===== src/rtl/mem_arbiter.sv =====
// mem_arbiter: shares one single-ported RAM between the instruction-fetch and
// data-access paths of the MIPS core. Round-robin grant (data wins a tie after
// an instruction grant), plus the LL/SC link register. SCs that cannot succeed
// are completed locally in one cycle without touching the RAM.
module mem_arbiter #(
    parameter int ADDR_W = 32,
    parameter int DATA_W = 32
) (
    input  logic              clk,
    input  logic              rst,
    // instruction side
    input  logic              iren,
    input  logic [ADDR_W-1:0] iaddr,
    output logic [DATA_W-1:0] iload,
    output logic              iwait,
    // data side
    input  logic              dren,
    input  logic              dwen,
    input  logic              datomic,
    input  logic [ADDR_W-1:0] daddr,
    input  logic [DATA_W-1:0] dstore,
    output logic [DATA_W-1:0] dload,
    output logic              dwait,
    // RAM side
    output logic              ram_ren,
    output logic              ram_wen,
    output logic [ADDR_W-1:0] ram_addr,
    output logic [DATA_W-1:0] ram_store,
    input  logic [DATA_W-1:0] ram_load,
    input  logic              ram_ready
);

    localparam logic [1:0] IDLE   = 2'd0;
    localparam logic [1:0] DACC   = 2'd1;
    localparam logic [1:0] IACC   = 2'd2;
    localparam logic [1:0] SCFAIL = 2'd3;

    localparam logic GRANT_INSTR = 1'b0;
    localparam logic GRANT_DATA  = 1'b1;

    logic [1:0]        state_q, state_d;
    logic              last_grant_q, last_grant_d;
    logic              link_valid_q, link_valid_d;
    logic [ADDR_W-1:0] link_addr_q, link_addr_d;

    logic dreq;
    logic sc_req;
    logic ll_req;
    logic sc_ok;
    logic link_hit;

    assign dreq     = dren | dwen;
    assign sc_req   = dwen & datomic;
    assign ll_req   = dren & datomic;
    assign link_hit = link_valid_q & (link_addr_q == daddr);
    assign sc_ok    = link_hit;

    // Next-state: arbitration in IDLE, completion / abort handling elsewhere.
    always_comb begin
        state_d      = state_q;
        last_grant_d = last_grant_q;
        link_valid_d = link_valid_q;
        link_addr_d  = link_addr_q;
        unique case (state_q)
            IDLE: begin
                if (dreq && (last_grant_q == GRANT_INSTR || !iren)) begin
                    state_d = (sc_req && !sc_ok) ? SCFAIL : DACC;
                end else if (iren) begin
                    state_d = IACC;
                end
            end
            DACC: begin
                if (!dreq) begin
                    // Requester withdrew: abandon without touching grant or link.
                    state_d = IDLE;
                end else if (ram_ready) begin
                    state_d      = IDLE;
                    last_grant_d = GRANT_DATA;
                    if (ll_req) begin
                        link_valid_d = 1'b1;
                        link_addr_d  = daddr;
                    end
                    if (dwen) begin
                        // Any SC drops the link; a plain SW only if it hits it.
                        if (datomic || link_hit) begin
                            link_valid_d = 1'b0;
                        end
                    end
                end
            end
            IACC: begin
                if (!iren) begin
                    state_d = IDLE;
                end else if (ram_ready) begin
                    state_d      = IDLE;
                    last_grant_d = GRANT_INSTR;
                end
            end
            SCFAIL: begin
                state_d      = IDLE;
                last_grant_d = GRANT_DATA;
                link_valid_d = 1'b0;
            end
            default: begin
                state_d = IDLE;
            end
        endcase
    end

    // State registers with asynchronous reset.
    always_ff @(posedge clk or posedge rst) begin
        if (rst) begin
            state_q      <= IDLE;
            last_grant_q <= GRANT_INSTR;
            link_valid_q <= 1'b0;
            link_addr_q  <= '0;
        end else begin
            state_q      <= state_d;
            last_grant_q <= last_grant_d;
            link_valid_q <= link_valid_d;
            link_addr_q  <= link_addr_d;
        end
    end

    // RAM strobes and requester handshakes, decoded from state and ram_ready.
    always_comb begin
        ram_ren   = 1'b0;
        ram_wen   = 1'b0;
        ram_addr  = '0;
        ram_store = '0;
        iwait     = 1'b1;
        dwait     = 1'b1;
        iload     = '0;
        dload     = '0;
        unique case (state_q)
            IDLE: begin
            end
            DACC: begin
                ram_ren   = dren;
                ram_wen   = dwen;
                ram_addr  = daddr;
                ram_store = dstore;
                if (ram_ready && dreq) begin
                    dwait = 1'b0;
                    // Only SCs that passed the link check reach DACC.
                    dload = sc_req ? DATA_W'(1) : ram_load;
                end
            end
            IACC: begin
                ram_ren  = iren;
                ram_addr = iaddr;
                if (ram_ready && iren) begin
                    iwait = 1'b0;
                    iload = ram_load;
                end
            end
            SCFAIL: begin
                dwait = 1'b0;
            end
            default: begin
            end
        endcase
    end

endmodule


===== config.mk =====
export PLATFORM = asap7
export DESIGN_NAME = mem_arbiter
export DESIGN_NICKNAME = d
export VERILOG_FILES = /design/src/rtl/mem_arbiter.sv
export SDC_FILE = /design/constraint.sdc
export NUM_CORES = 1
export LEC_CHECK = 0
export BUFFER_PORTS_ARGS = -buffer_cell BUFx4_ASAP7_75t_R
export CORE_MARGIN = 0.75
export CORE_UTILIZATION = 46
export CORNER = WC
export DETAILED_ROUTE_END_ITERATION = 10
export PLACE_DENSITY = 0.88
export SLEW_MARGIN = 40
export SYNTH_ARGS = -nofsm -noshare
export SYNTH_HDL_FRONTEND = slang
export SYNTH_SLANG_ARGS = --single-unit

===== constraint.sdc =====
# times in ps, capacitances in fF
create_clock -name clk -period 1070 [get_ports clk]
set_clock_uncertainty 10 [all_clocks]
set_input_delay 214 -clock clk [delete_from_list [all_inputs] [get_ports clk]]
set_output_delay 214 -clock clk [all_outputs]
set_load 3 [all_outputs]

Yosys cells after proc, flatten, opt, wreduce, memory -nomap -nowiden:

Cells that the tools add are included.

* equal/unequal tests: 9
* muxes and demuxes: 31
* bitwise operators: 5
* reduce and logical (&&, ||, !) cells: 14

Operators with widths (number)
* 32-bit two-way mux: 6
* 32-bit one-hot mux with 2 select lines: 1
* 32-bit equality test: 1
* 1-bit two-way mux: 13
* 2-bit two-way mux: 6
* 2-bit != test, second input constant: 4
* 2-bit one-hot mux with 4 select lines: 1
* 1-bit one-hot mux with 2 select lines: 3
* 5-bit AND reduction: 1
* 2-bit equality test, second input constant: 2
* 1-bit logical AND: 4
* 4-bit AND reduction: 1
* 1-bit AND: 3
* 3-bit != test, second input constant: 1
* 1-bit one-hot mux with 3 select lines: 1
* 3-bit AND reduction: 1
* 3-bit nonzero test: 1
* 2-bit by 1-bit equality test with 1-bit output, second input constant: 1
* 1-bit zero test: 2
* 2-bit zero test: 1
* 1-bit logical OR: 2
* 2-bit nonzero test: 1
* 1-bit inverter: 1
* 1-bit bitwise OR: 1

* bits in registers: 36
* output and inout bits: 132
* logic and storage cells: 63

Longest topological paths before layout:

Gate-level depths: netlist of run 1.

* word-level depth: 8
* depth in mapped cells: 7
* gate-level depth less buffers: 5

Least setup slack after synthesis of run 1:

OpenSTA, ideal clock, no wires.

* path type: input-to-output
* start point: input port ram_ready
* end point: output port dload[10]
* data arrival time: 411.7 ps
* required time: 846.0 ps
* setup slack: 434.3 ps
* stages on the path: 4
* path through: BUFx2 > AND4x1 > BUFx2 > AND2x2

* word-level cells in the longest chain between the ends: 3

RTL lines
* start, declared: RTL line 30 `input logic ram_ready`
* 1-bit logical AND: RTL line 143 `if (ram_ready && dreq) begin`
* 32-bit two-way mux: RTL line 143
* 32-bit two-way mux: RTL line 135 `unique case (state_q)`
* end, declared: RTL line 22 `output logic [DATA_W-1:0] dload,`

Every way passes these cells.

Worst setup path in the final report of run 1:

* start point: register state_q[1]
* end point: output port iload[2]

* word-level cells in the longest chain between the ends: 2

RTL lines
* start, declared: RTL line 41 `logic [1:0] state_q, state_d;`
* start signal, assigned: RTL line 118 `state_q <= state_d;`
* 2-bit equality test: RTL line 135
* 32-bit two-way mux: RTL line 135
* end, declared: RTL line 14 `output logic [DATA_W-1:0] iload,`

Every way passes these cells.

==> flow_summary.json, run 1 <==
{
  "status": "completed",
  "clk_path_buf_depth": 2,
  "cts_hold_buf": 0,
  "startpoint_type": "flop",
  "slowest_stage": "DFFASRHQNx1",
  "finalWirelength_mm": 1.42,
  "gp_congestion": 0.569,
  "die_area_sq_um": 128,
  "cts-buffers-inserted": 5,
  "cp_max_fo": 36,
  "dp_hpwl_mm": 1.19,
  "synth_cell_types": 30,
  "synthSimpleGateAreaFrac_pct": 32.8,
  "p_clk_share_pct": 6.4,
  "setup_tns_ps": 0,
  "r2r_start": "state_q[1]",
  "grt_pass1_wl_mm": 2.14,
  "crit_chain": "BUFx2, INVx1, AND3x1, BUFx2, AND3x1, BUFx4",
  "start_util_pct": 46.6,
  "drc": 0,
  "r2r-end": "link_addr_q[2]",
  "io_buffers": 266,
  "tightest_slew_ps": 183,
  "dr_total_vias": 4649,
  "netlist_instances": 350,
  "cp-end-kind": "primary output",
  "cts-root-buf": "BUFx2",
  "synthTopCellsByArea": "DFFASRHQNx1 (31%), AND3x1 (13%), AO22x1 (10%)",
  "grt_pass1_vias": 4434,
  "fin_area_sq_um": 74.9,
  "synth_adder_area_share_pct": 0,
  "fp.dieH_um": 11.3,
  "synth_top_area_share_pct": 30.8,
  "rsz0062_at_grt": "no",
  "yosys_warnings": 1,
  "power_frac_seq_pct": 27.0,
  "swShare_pct": 38.8,
  "slew_viol_final": 0,
  "fill_cells": 519,
  "maxCapViolCount": 0,
  "ys_seq_area_share_pct": 30.8,
  "postCtsSetupBuffers": 0,
  "cts.sinks": 36,
  "hold_viol": 0,
  "fmax_mhz": 1230,
  "tritoncts": "done",
  "hold_depth": 1,
  "num_io_pins": 267,
  "cp_data_required_time_ps": 846,
  "finalSetupViolCount": 0,
  "min_period_over_period_pct": 76.0,
  "netlist.top_cell.by_area": "DFFASRHQNx1",
  "min_from": "last_grant_q",
  "multi_input_area_sq_um": 27.6,
  "htree_num_levels": 2,
  "avgRoutedWirePerCell_um": 2.00,
  "min_to": "last_grant_q",
  "cp.arrival_ps": 589,
  "track_usage_pct": 13.0,
  "row_count": 36,
  "syn-mean-instance-area_sq_um": 0.127,
  "regToRegSetupSlack_ps": 501,
  "postPlaceCellArea_sq_um": 73.3,
  "vias_per_cell": 6.56,
  "p_leak_nw": 1150,
  "drive_above_1_share_pct": 57.6,
  "synth_seq_cells": 36,
  "dr_wl_m4_um": 220,
  "syn_area_sq_um": 44.3,
  "crit_family": "buffers and inverters",
  "overflow": 0,
  "min_period_ps": 813,
  "reg2reg_depth": 8,
  "p_int_uw": 163,
  "wl_m2_um": 456,
  "hp-class": "flop to flop",
  "synth_comb_area_leader": "simple AND/OR/NAND/NOR gates",
  "yosys.area_share.xor_xnor_pct": 5.40,
  "die_w_um": 11.3,
  "p_switching_uw": 104,
  "ir_drop_mv": 1.26,
  "criticalPathCategory": "flop to primary output",
  "n_antenna_cell": 0,
  "clk_latency_ps": 77,
  "combPwrFrac_pct": 66.6,
  "relSlewSlack_pct": 42.7,
  "grt_max_degree": 65,
  "post_cts_resized": 0,
  "synth_compound_area_share_pct": 24.1,
  "slowest_delay_ps": 98,
  "wl_m3_um": 643,
  "dr.pass1.iters": 4,
  "core_sq_um": 95.0,
  "p_per_area_nw_per_um2": 3580,
  "ant_nets": 0,
  "crit_buf_inv": 4,
  "nets": 772,
  "area.growth.synth_to_final_pct": 69.1,
  "regArea_sq_um": 13.6,
  "clkTransAtPathRegs_ps": 43,
  "drtIter0Drc": 104
}
[power groups by stage]
stage / registers (mW) / logic [mW] / clock network (mW)
floorplan: 0.0713 / 0.117 / 0
global placement: 0.0727 / 0.173 / 0
detailed placement: 0.0733 / 0.175 / 0
CTS: 0.0723 / 0.176 / 0.0172
global route: 0.0735 / 0.185 / 0.0183
finish: 0.0724 / 0.178 / 0.0171
[synthesized netlist by cell type]
library cell and instances:
AND2x2 36, AND3x1 66, AND4x1 3, AND5x1 1
AO21x1 7, AO221x1 3, AO22x1 35, AO22x2 1
AO32x1 1, AOI22x1 1, BUFx2 27, BUFx3 5
DFFASRHQNx1 36, INVx1 14, NAND2x1 39, NOR2x1 3
OA211x2 1, OA21x2 33, OA222x2 1, OA22x2 3
OAI21x1 2, OAI22x1 2, OR2x2 3, OR3x1 2
OR4x1 8, OR5x1 2, TIEHIx1 1, XNOR2x1 10
XNOR2x2 3, XOR2x2 1
[state kept, by name, summed over array words and instances (netlist names)]
signal / count
link_addr_q: 32
state_q: 2
last_grant_q: 1
link_valid_q: 1
[final cells by class]
class	count	share of cell area [%]
timing repair buffer	277	38.3
multi-input combinational	267	36.8
sequential	36	18.2
tap	72	2.80
tie	36	2.10
clock buffer	7	0.857
inverter	14	0.857
[per-stage QoR]
step / instances / util [%] / worst slack, ps / power [mW] / hold WS, ps
global placement: 695 / 76.8 / 275 / 0.246 / 82.6
detailed placement: 698 / 77.1 / 306 / 0.249 / 84.7
global route: 709 / 78.8 / 232 / 0.277 / 89.2
finish: 709 / 78.8 / 257 / 0.268 / 83.4
floorplan: 385 / - / 434 / 0.189 / 78.2
CTS: 705 / 77.8 / 262 / 0.265 / 83.5
[cell families after synthesis]
family | count (synthesis)
XOR/XNOR | 14
AND/OR/NAND/NOR | 163
AO/OA/AOI/OAI | 90
buffers and inverters | 46
flip-flops | 36
other | 1
[cells in the final DEF, fill, tap and decap left out, types with 3 or more instances in the layout]
cell type / count
AND3x1: 66
BUFx2: 9
XNOR2x1: 10
DFFASRHQNx1: 36
OA22x2: 3
NAND2x1: 39
AND4x1: 3
BUFx4: 266
OR4x1: 8
AO22x1: 35
INVx1: 13
AND2x2: 36
XNOR2x2: 3
AO21x1: 7
TIEHIx1: 36
OR2x2: 3
BUFx3: 3
AO221x1: 3
NOR2x1: 3
OA21x2: 33
[worst max-delay path by stage]
stage	cells after the start	slack [ps]	from	end
2_1_floorplan	4	434	ram_ready	dload[10]
3_3_place_gp	4	275	ram_ready	dload[2]
3_5_place_dp	6	306	ram_ready	dload[2]
4_1_cts	6	262	state_q[1]	iload[6]
5_1_grt	6	232	state_q[1]	iload[6]
6_report	6	257	state_q[1]	iload[2]
[per-layer routing]
| metal | GRT usage (%) | up-vias | part of all wire [%] |
|---|---|---|---|
| M7 | 0 | - | 0 |
| M6 | 0 | 0 | 0 |
| M5 | 4.37 | 0 | 7.0 |
| M4 | 5.59 | 132 | 15 |
| M3 | 25.8 | 418 | 45 |
| M2 | 28.0 | 2335 | 32 |
| M1 | - | 1764 | - |
No activity file was read; power rests on OpenSTA's default activity.
==> inputs of run 2 (changes only) <==
--- a/config.mk
+++ b/config.mk
@@ -7,10 +7,10 @@
 export LEC_CHECK = 0
 export BUFFER_PORTS_ARGS = -buffer_cell BUFx4_ASAP7_75t_R
 export CORE_MARGIN = 0.75
-export CORE_UTILIZATION = 46
+export CORE_UTILIZATION = 43
 export CORNER = WC
 export DETAILED_ROUTE_END_ITERATION = 10
-export PLACE_DENSITY = 0.88
+export PLACE_DENSITY = 0.84
 export SLEW_MARGIN = 40
 export SYNTH_ARGS = -nofsm -noshare
 export SYNTH_HDL_FRONTEND = slang
==> constraint.sdc (replaced) <==
# times in ps, capacitances in fF
create_clock -name clk -period 840 [get_ports clk]
set_clock_uncertainty 10 [all_clocks]
set_input_delay 168 -clock clk [delete_from_list [all_inputs] [get_ports clk]]
set_output_delay 168 -clock clk [all_outputs]
set_load 3 [all_outputs]
==> flow_summary.json, run 2 (same netlist as run 1, synthesis figures left out) <==
{
  "clkTransAtPathRegs_ps": 51,
  "clk_latency_ps": 80,
  "maxCapViolCount": 0,
  "fin_ws_ps": 83.4,
  "track_usage_pct": 12.2,
  "setup_tns_ps": 0,
  "grt_pass1_wl_mm": 2.20,
  "cts.sinks": 36,
  "cts_hold_buf": 0,
  "overflow": 0,
  "drtIter0Drc": 108,
  "most-common-layout-cells": "BUFx4 (266), AND3x1 (66), NAND2x1 (39)",
  "min_period_over_period_pct": 90.1,
  "die_area_sq_um": 136,
  "num_io_pins": 267,
  "finalWirelength_mm": 1.40,
  "cp-end-kind": "primary output",
  "crit_chain": "INVx1, AND2x2, AND4x1, BUFx2, AND2x2, BUFx4",
  "cts-buffers-inserted": 5,
  "drc": 0,
  "drive_above_1_share_pct": 57.5,
  "fp.dieH_um": 11.6,
  "min_period_ps": 757,
  "dp_hpwl_mm": 1.16,
  "p_per_area_nw_per_um2": 4640,
  "cp.arrival_ps": 579,
  "area.growth.synth_to_final_pct": 68.5,
  "cpMostUsedCell": "AND2x2",
  "layout.cells.most_common": "BUFx4",
  "row_count": 37,
  "relSlewSlack_pct": 40.1,
  "reg_top3": "link_addr_q: 32 flops, state_q: 2 flops",
  "grt_max_degree": 65,
  "cp_max_fo": 35,
  "largest_register": "link_addr_q",
  "tightest_slew_ps": 192,
  "dr.pass1.iters": 3,
  "tritoncts": "done",
  "status": "completed",
  "clk_path_buf_depth": 2,
  "slew_viol_final": 0,
  "n_antenna_cell": 0,
  "start_util_pct": 43.9,
  "p_leak_nw": 1130,
  "grt_pass1_vias": 4434,
  "ant_nets": 0,
  "postCtsSetupBuffers": 0,
  "criticalPathCategory": "flop to primary output",
  "finalSetupViolCount": 0,
  "fmax_mhz": 1320,
  "reg2reg_depth": 6,
  "rsz0062_at_grt": "no",
  "largest_reg_flops": 32,
  "slowest_delay_ps": 120,
  "post_cts_resized": 0,
  "gp_congestion": 0.585,
  "nets": 770,
  "die_w_um": 11.6,
  "avgRoutedWirePerCell_um": 1.98,
  "hold_depth": 1,
  "io_buffers": 266,
  "place_ws_ps": 169,
  "vias_per_cell": 6.54,
  "startpoint_type": "flop",
  "core_sq_um": 101,
  "ir_drop_mv": 1.92,
  "htree_num_levels": 2,
  "slowest_stage": "DFFASRHQNx1",
  "hp-class": "flop to flop",
  "cp_data_required_time_ps": 662,
  "dr_total_vias": 4641,
  "hold_viol": 0,
  "cts-root-buf": "BUFx2"
}
==> run 2: cell count changes in the layout (fill, tap and decap cells not counted), sizes merged <==
cell,before,now
INV,14,15
BUF,284,282
==> run 2: worst paths after layout <==
kind                              start               to  slack (ps)
max                          state_q[0]         dload[5]          83
min                        last_grant_q     last_grant_q          82
max reg2reg                  state_q[1]       state_q[1]         395
min reg2reg                last_grant_q     last_grant_q          82
max in group asynchronous           rst  link_addr_q[15]         652
min in group asynchronous           rst  link_addr_q[29]         120
==> run 2: final cells by class <==
type	instances	area [sq um]
clock buffer	7	0.773
clock inverter	1	0.102
fill	570	26.3
inverter	14	0.642
multi-input combinational	267	27.6
sequential	36	13.6
tap	74	2.16
tie	36	1.57
timing repair buffer	275	28.1
==> run 2: routing by layer <==
metal  wire length (um)  up-vias  global-route usage (%)
M5                   91        0                    3.68
M2                  462     2332                    26.9
M4                  219      121                    5.44
M7                    0        -                       0
M3                  630      428                    23.9
M1                    -     1760                       -
M6                    0        0                       0
==> run 2: stage by stage <==
stage / cell area, sq um / utilization (%) / hold WS [ps] / cells / power, mW
after floorplan: 45.8 / - / 78.2 / 385 / 0.240
after detailed placement: 73.1 / 72.5 / 82.9 / 698 / 0.316
after global placement: 73.1 / 72.5 / 82.5 / 698 / 0.313
after global routing: 74.6 / 74.0 / 85.7 / 710 / 0.359
final: 74.6 / 74.0 / 82.2 / 710 / 0.346
after CTS: 74.0 / 73.4 / 81.6 / 706 / 0.342
==> run 2: where the power goes <==
group	total [mW]	internal [mW]	switching [mW]
sequential	0.0919	0.0721	0.0198
combinational	0.227	0.126	0.100
clock	0.0269	0.0132	0.0137
total	0.346	0.212	0.133
==> run 2: worst max-delay path: cells and delay by family, from the launching register on <==
family	cells	cell delay [ps]
buffers and inverters	3	154
AND/OR/NAND/NOR	3	221
flip-flops	1	120
==> inputs of run 3 (changes only) <==
--- a/config.mk
+++ b/config.mk
@@ -7,10 +7,11 @@
 export LEC_CHECK = 0
 export BUFFER_PORTS_ARGS = -buffer_cell BUFx4_ASAP7_75t_R
 export CORE_MARGIN = 0.75
-export CORE_UTILIZATION = 43
+export CORE_UTILIZATION = 46
 export CORNER = WC
 export DETAILED_ROUTE_END_ITERATION = 10
-export PLACE_DENSITY = 0.84
+export PLACE_DENSITY = 0.88
+export RECOVER_POWER = 50
 export SLEW_MARGIN = 40
 export SYNTH_ARGS = -nofsm -noshare
 export SYNTH_HDL_FRONTEND = slang
==> constraint.sdc (replaced) <==
# times in ps, capacitances in fF
create_clock -name clk -period 937 [get_ports clk]
set_clock_uncertainty 10 [all_clocks]
set_input_delay 187.4 -clock clk [delete_from_list [all_inputs] [get_ports clk]]
set_output_delay 187.4 -clock clk [all_outputs]
set_load 3 [all_outputs]
==> flow_summary.json, run 3 (same netlist as run 1, synthesis figures left out) <==
{
  "die_w_um": 11.3,
  "cp_max_fo": 36,
  "p_switching_uw": 119,
  "cts-buffers-inserted": 5,
  "num_io_pins": 267,
  "rsz0062_at_grt": "no",
  "reg_top3": "link_addr_q: 32 flops, state_q: 2 flops",
  "track_usage_pct": 12.7,
  "fill_cells": 518,
  "finalSetupViolCount": 0,
  "post_cts_resized": 0,
  "tightest_slew_ps": 472,
  "post-route-util_pct": 78.1,
  "cp.arrival_ps": 616,
  "min_period_over_period_pct": 86.8,
  "ant_nets": 0,
  "fmax_mhz": 1230,
  "dp_cells": 698,
  "vias_per_cell": 6.58,
  "overflow": 0,
  "startpoint_type": "flop",
  "swShare_pct": 39.2,
  "ir_drop_mv": 1.44,
  "drive_above_1_share_pct": 57.4,
  "stdcell_count": 710,
  "power_frac_seq_pct": 27.2,
  "start_util_pct": 46.6,
  "cts.sinks": 36,
  "die_area_sq_um": 128,
  "tritoncts": "done",
  "dr_total_vias": 4675,
  "drc": 0,
  "drtIter0Drc": 68,
  "p_clk_share_pct": 6.6,
  "p_int_uw": 183,
  "layout.cells.most_common": "BUFx4",
  "area.growth.synth_to_final_pct": 67.5,
  "status": "finished, violations left",
  "maxCapViolCount": 0,
  "cp-end-kind": "primary output",
  "finalWirelength_mm": 1.41,
  "htree_num_levels": 2,
  "min_period_ps": 813,
  "gp_congestion": 0.577,
  "grt_pass1_wl_mm": 2.11,
  "io_buffers": 266,
  "most-common-layout-cells": "BUFx4 (266), AND3x1 (66), NAND2x1 (39)",
  "avgRoutedWirePerCell_um": 1.99,
  "postCtsSetupBuffers": 0,
  "fp.dieH_um": 11.3,
  "relSlewSlack_pct": -47.5,
  "row_count": 36,
  "grt_pass1_vias": 4393,
  "whs_ps": 82.0,
  "cts-root-buf": "BUFx2",
  "violations": "max-slew violations",
  "cp_data_required_time_ps": 740,
  "dr.pass1.iters": 4,
  "hp-class": "flop to flop",
  "largest_reg_flops": 32,
  "nets": 772,
  "clk_latency_ps": 79,
  "largest_register": "link_addr_q",
  "dp_hpwl_mm": 1.17,
  "hold_viol": 0,
  "p_total_uw": 303,
  "core_sq_um": 95.0,
  "p_leak_nw": 1130,
  "grt_max_degree": 65,
  "n_antenna_cell": 0,
  "combPwrFrac_pct": 66.1,
  "cts_hold_buf": 0,
  "clkTransAtPathRegs_ps": 52,
  "slew_viol_final": 37,
  "setup_tns_ps": 0,
  "p_per_area_nw_per_um2": 4090,
  "clk_path_buf_depth": 2,
  "criticalPathCategory": "flop to primary output"
}
-- run 3: worst paths after layout --
| check | to | startpoint | slack, ps | cells after the start |
|---|---|---|---|---|
| max | iwait | state_q[1] | 124 | 7 |
| max in group asynchronous | link_addr_q[11] | rst | 598 | 2 |
| min | last_grant_q | last_grant_q | 82 | 1 |
| min reg2reg | last_grant_q | last_grant_q | 82 | 1 |
| max reg2reg | link_addr_q[10] | state_q[1] | 196 | 8 |
| min in group asynchronous | link_addr_q[27] | rst | 235 | 2 |
-- run 3: stage by stage --
step                area (sq um)  worst slack (ps)
finish                      74.2               124
global route                74.2               104
CTS                         74.0               132
detailed placement          73.3               228
global placement            73.0               195
floorplan                   45.8               354
-- run 3: power by group through the flow --
stage / clock network, mW / logic [mW] / registers (mW)
after floorplan: 0 / 0.134 / 0.0814
after global placement: 0 / 0.197 / 0.0830
after detailed placement: 0 / 0.200 / 0.0836
after CTS: 0.0201 / 0.200 / 0.0824
after global routing: 0.0213 / 0.208 / 0.0841
final: 0.0201 / 0.201 / 0.0827
-- run 3: layout make-up --
type | instances | area (sq um) | share of cell area [%]
tap | 72 | 2.10 | 2.83
inverter | 14 | 0.612 | 0.825
timing repair buffer | 277 | 28.0 | 37.7
sequential | 36 | 13.6 | 18.4
clock inverter | 1 | 0.0875 | 0.118
multi-input combinational | 267 | 27.6 | 37.1
tie | 36 | 1.57 | 2.12
clock buffer | 7 | 0.612 | 0.825
-- run 3: critical path: stages (launching register included) --
cell and delay (ps):
DFFASRHQNx1 101, BUFx2 91, INVx1 70, AND3x1 51, BUFx2 96, AND2x2 63
INVx1 13, BUFx4 43
-- run 3: metal layers --
layer | routed length [um] | track usage, % | vias to the layer above
M1 | - | - | 1765
M2 | 464 | 27.8 | 2373
M3 | 631 | 24.7 | 401
M4 | 216 | 5.82 | 136
M5 | 101 | 4.40 | 0
M6 | 0 | 0 | 0
M7 | 0 | 0 | -
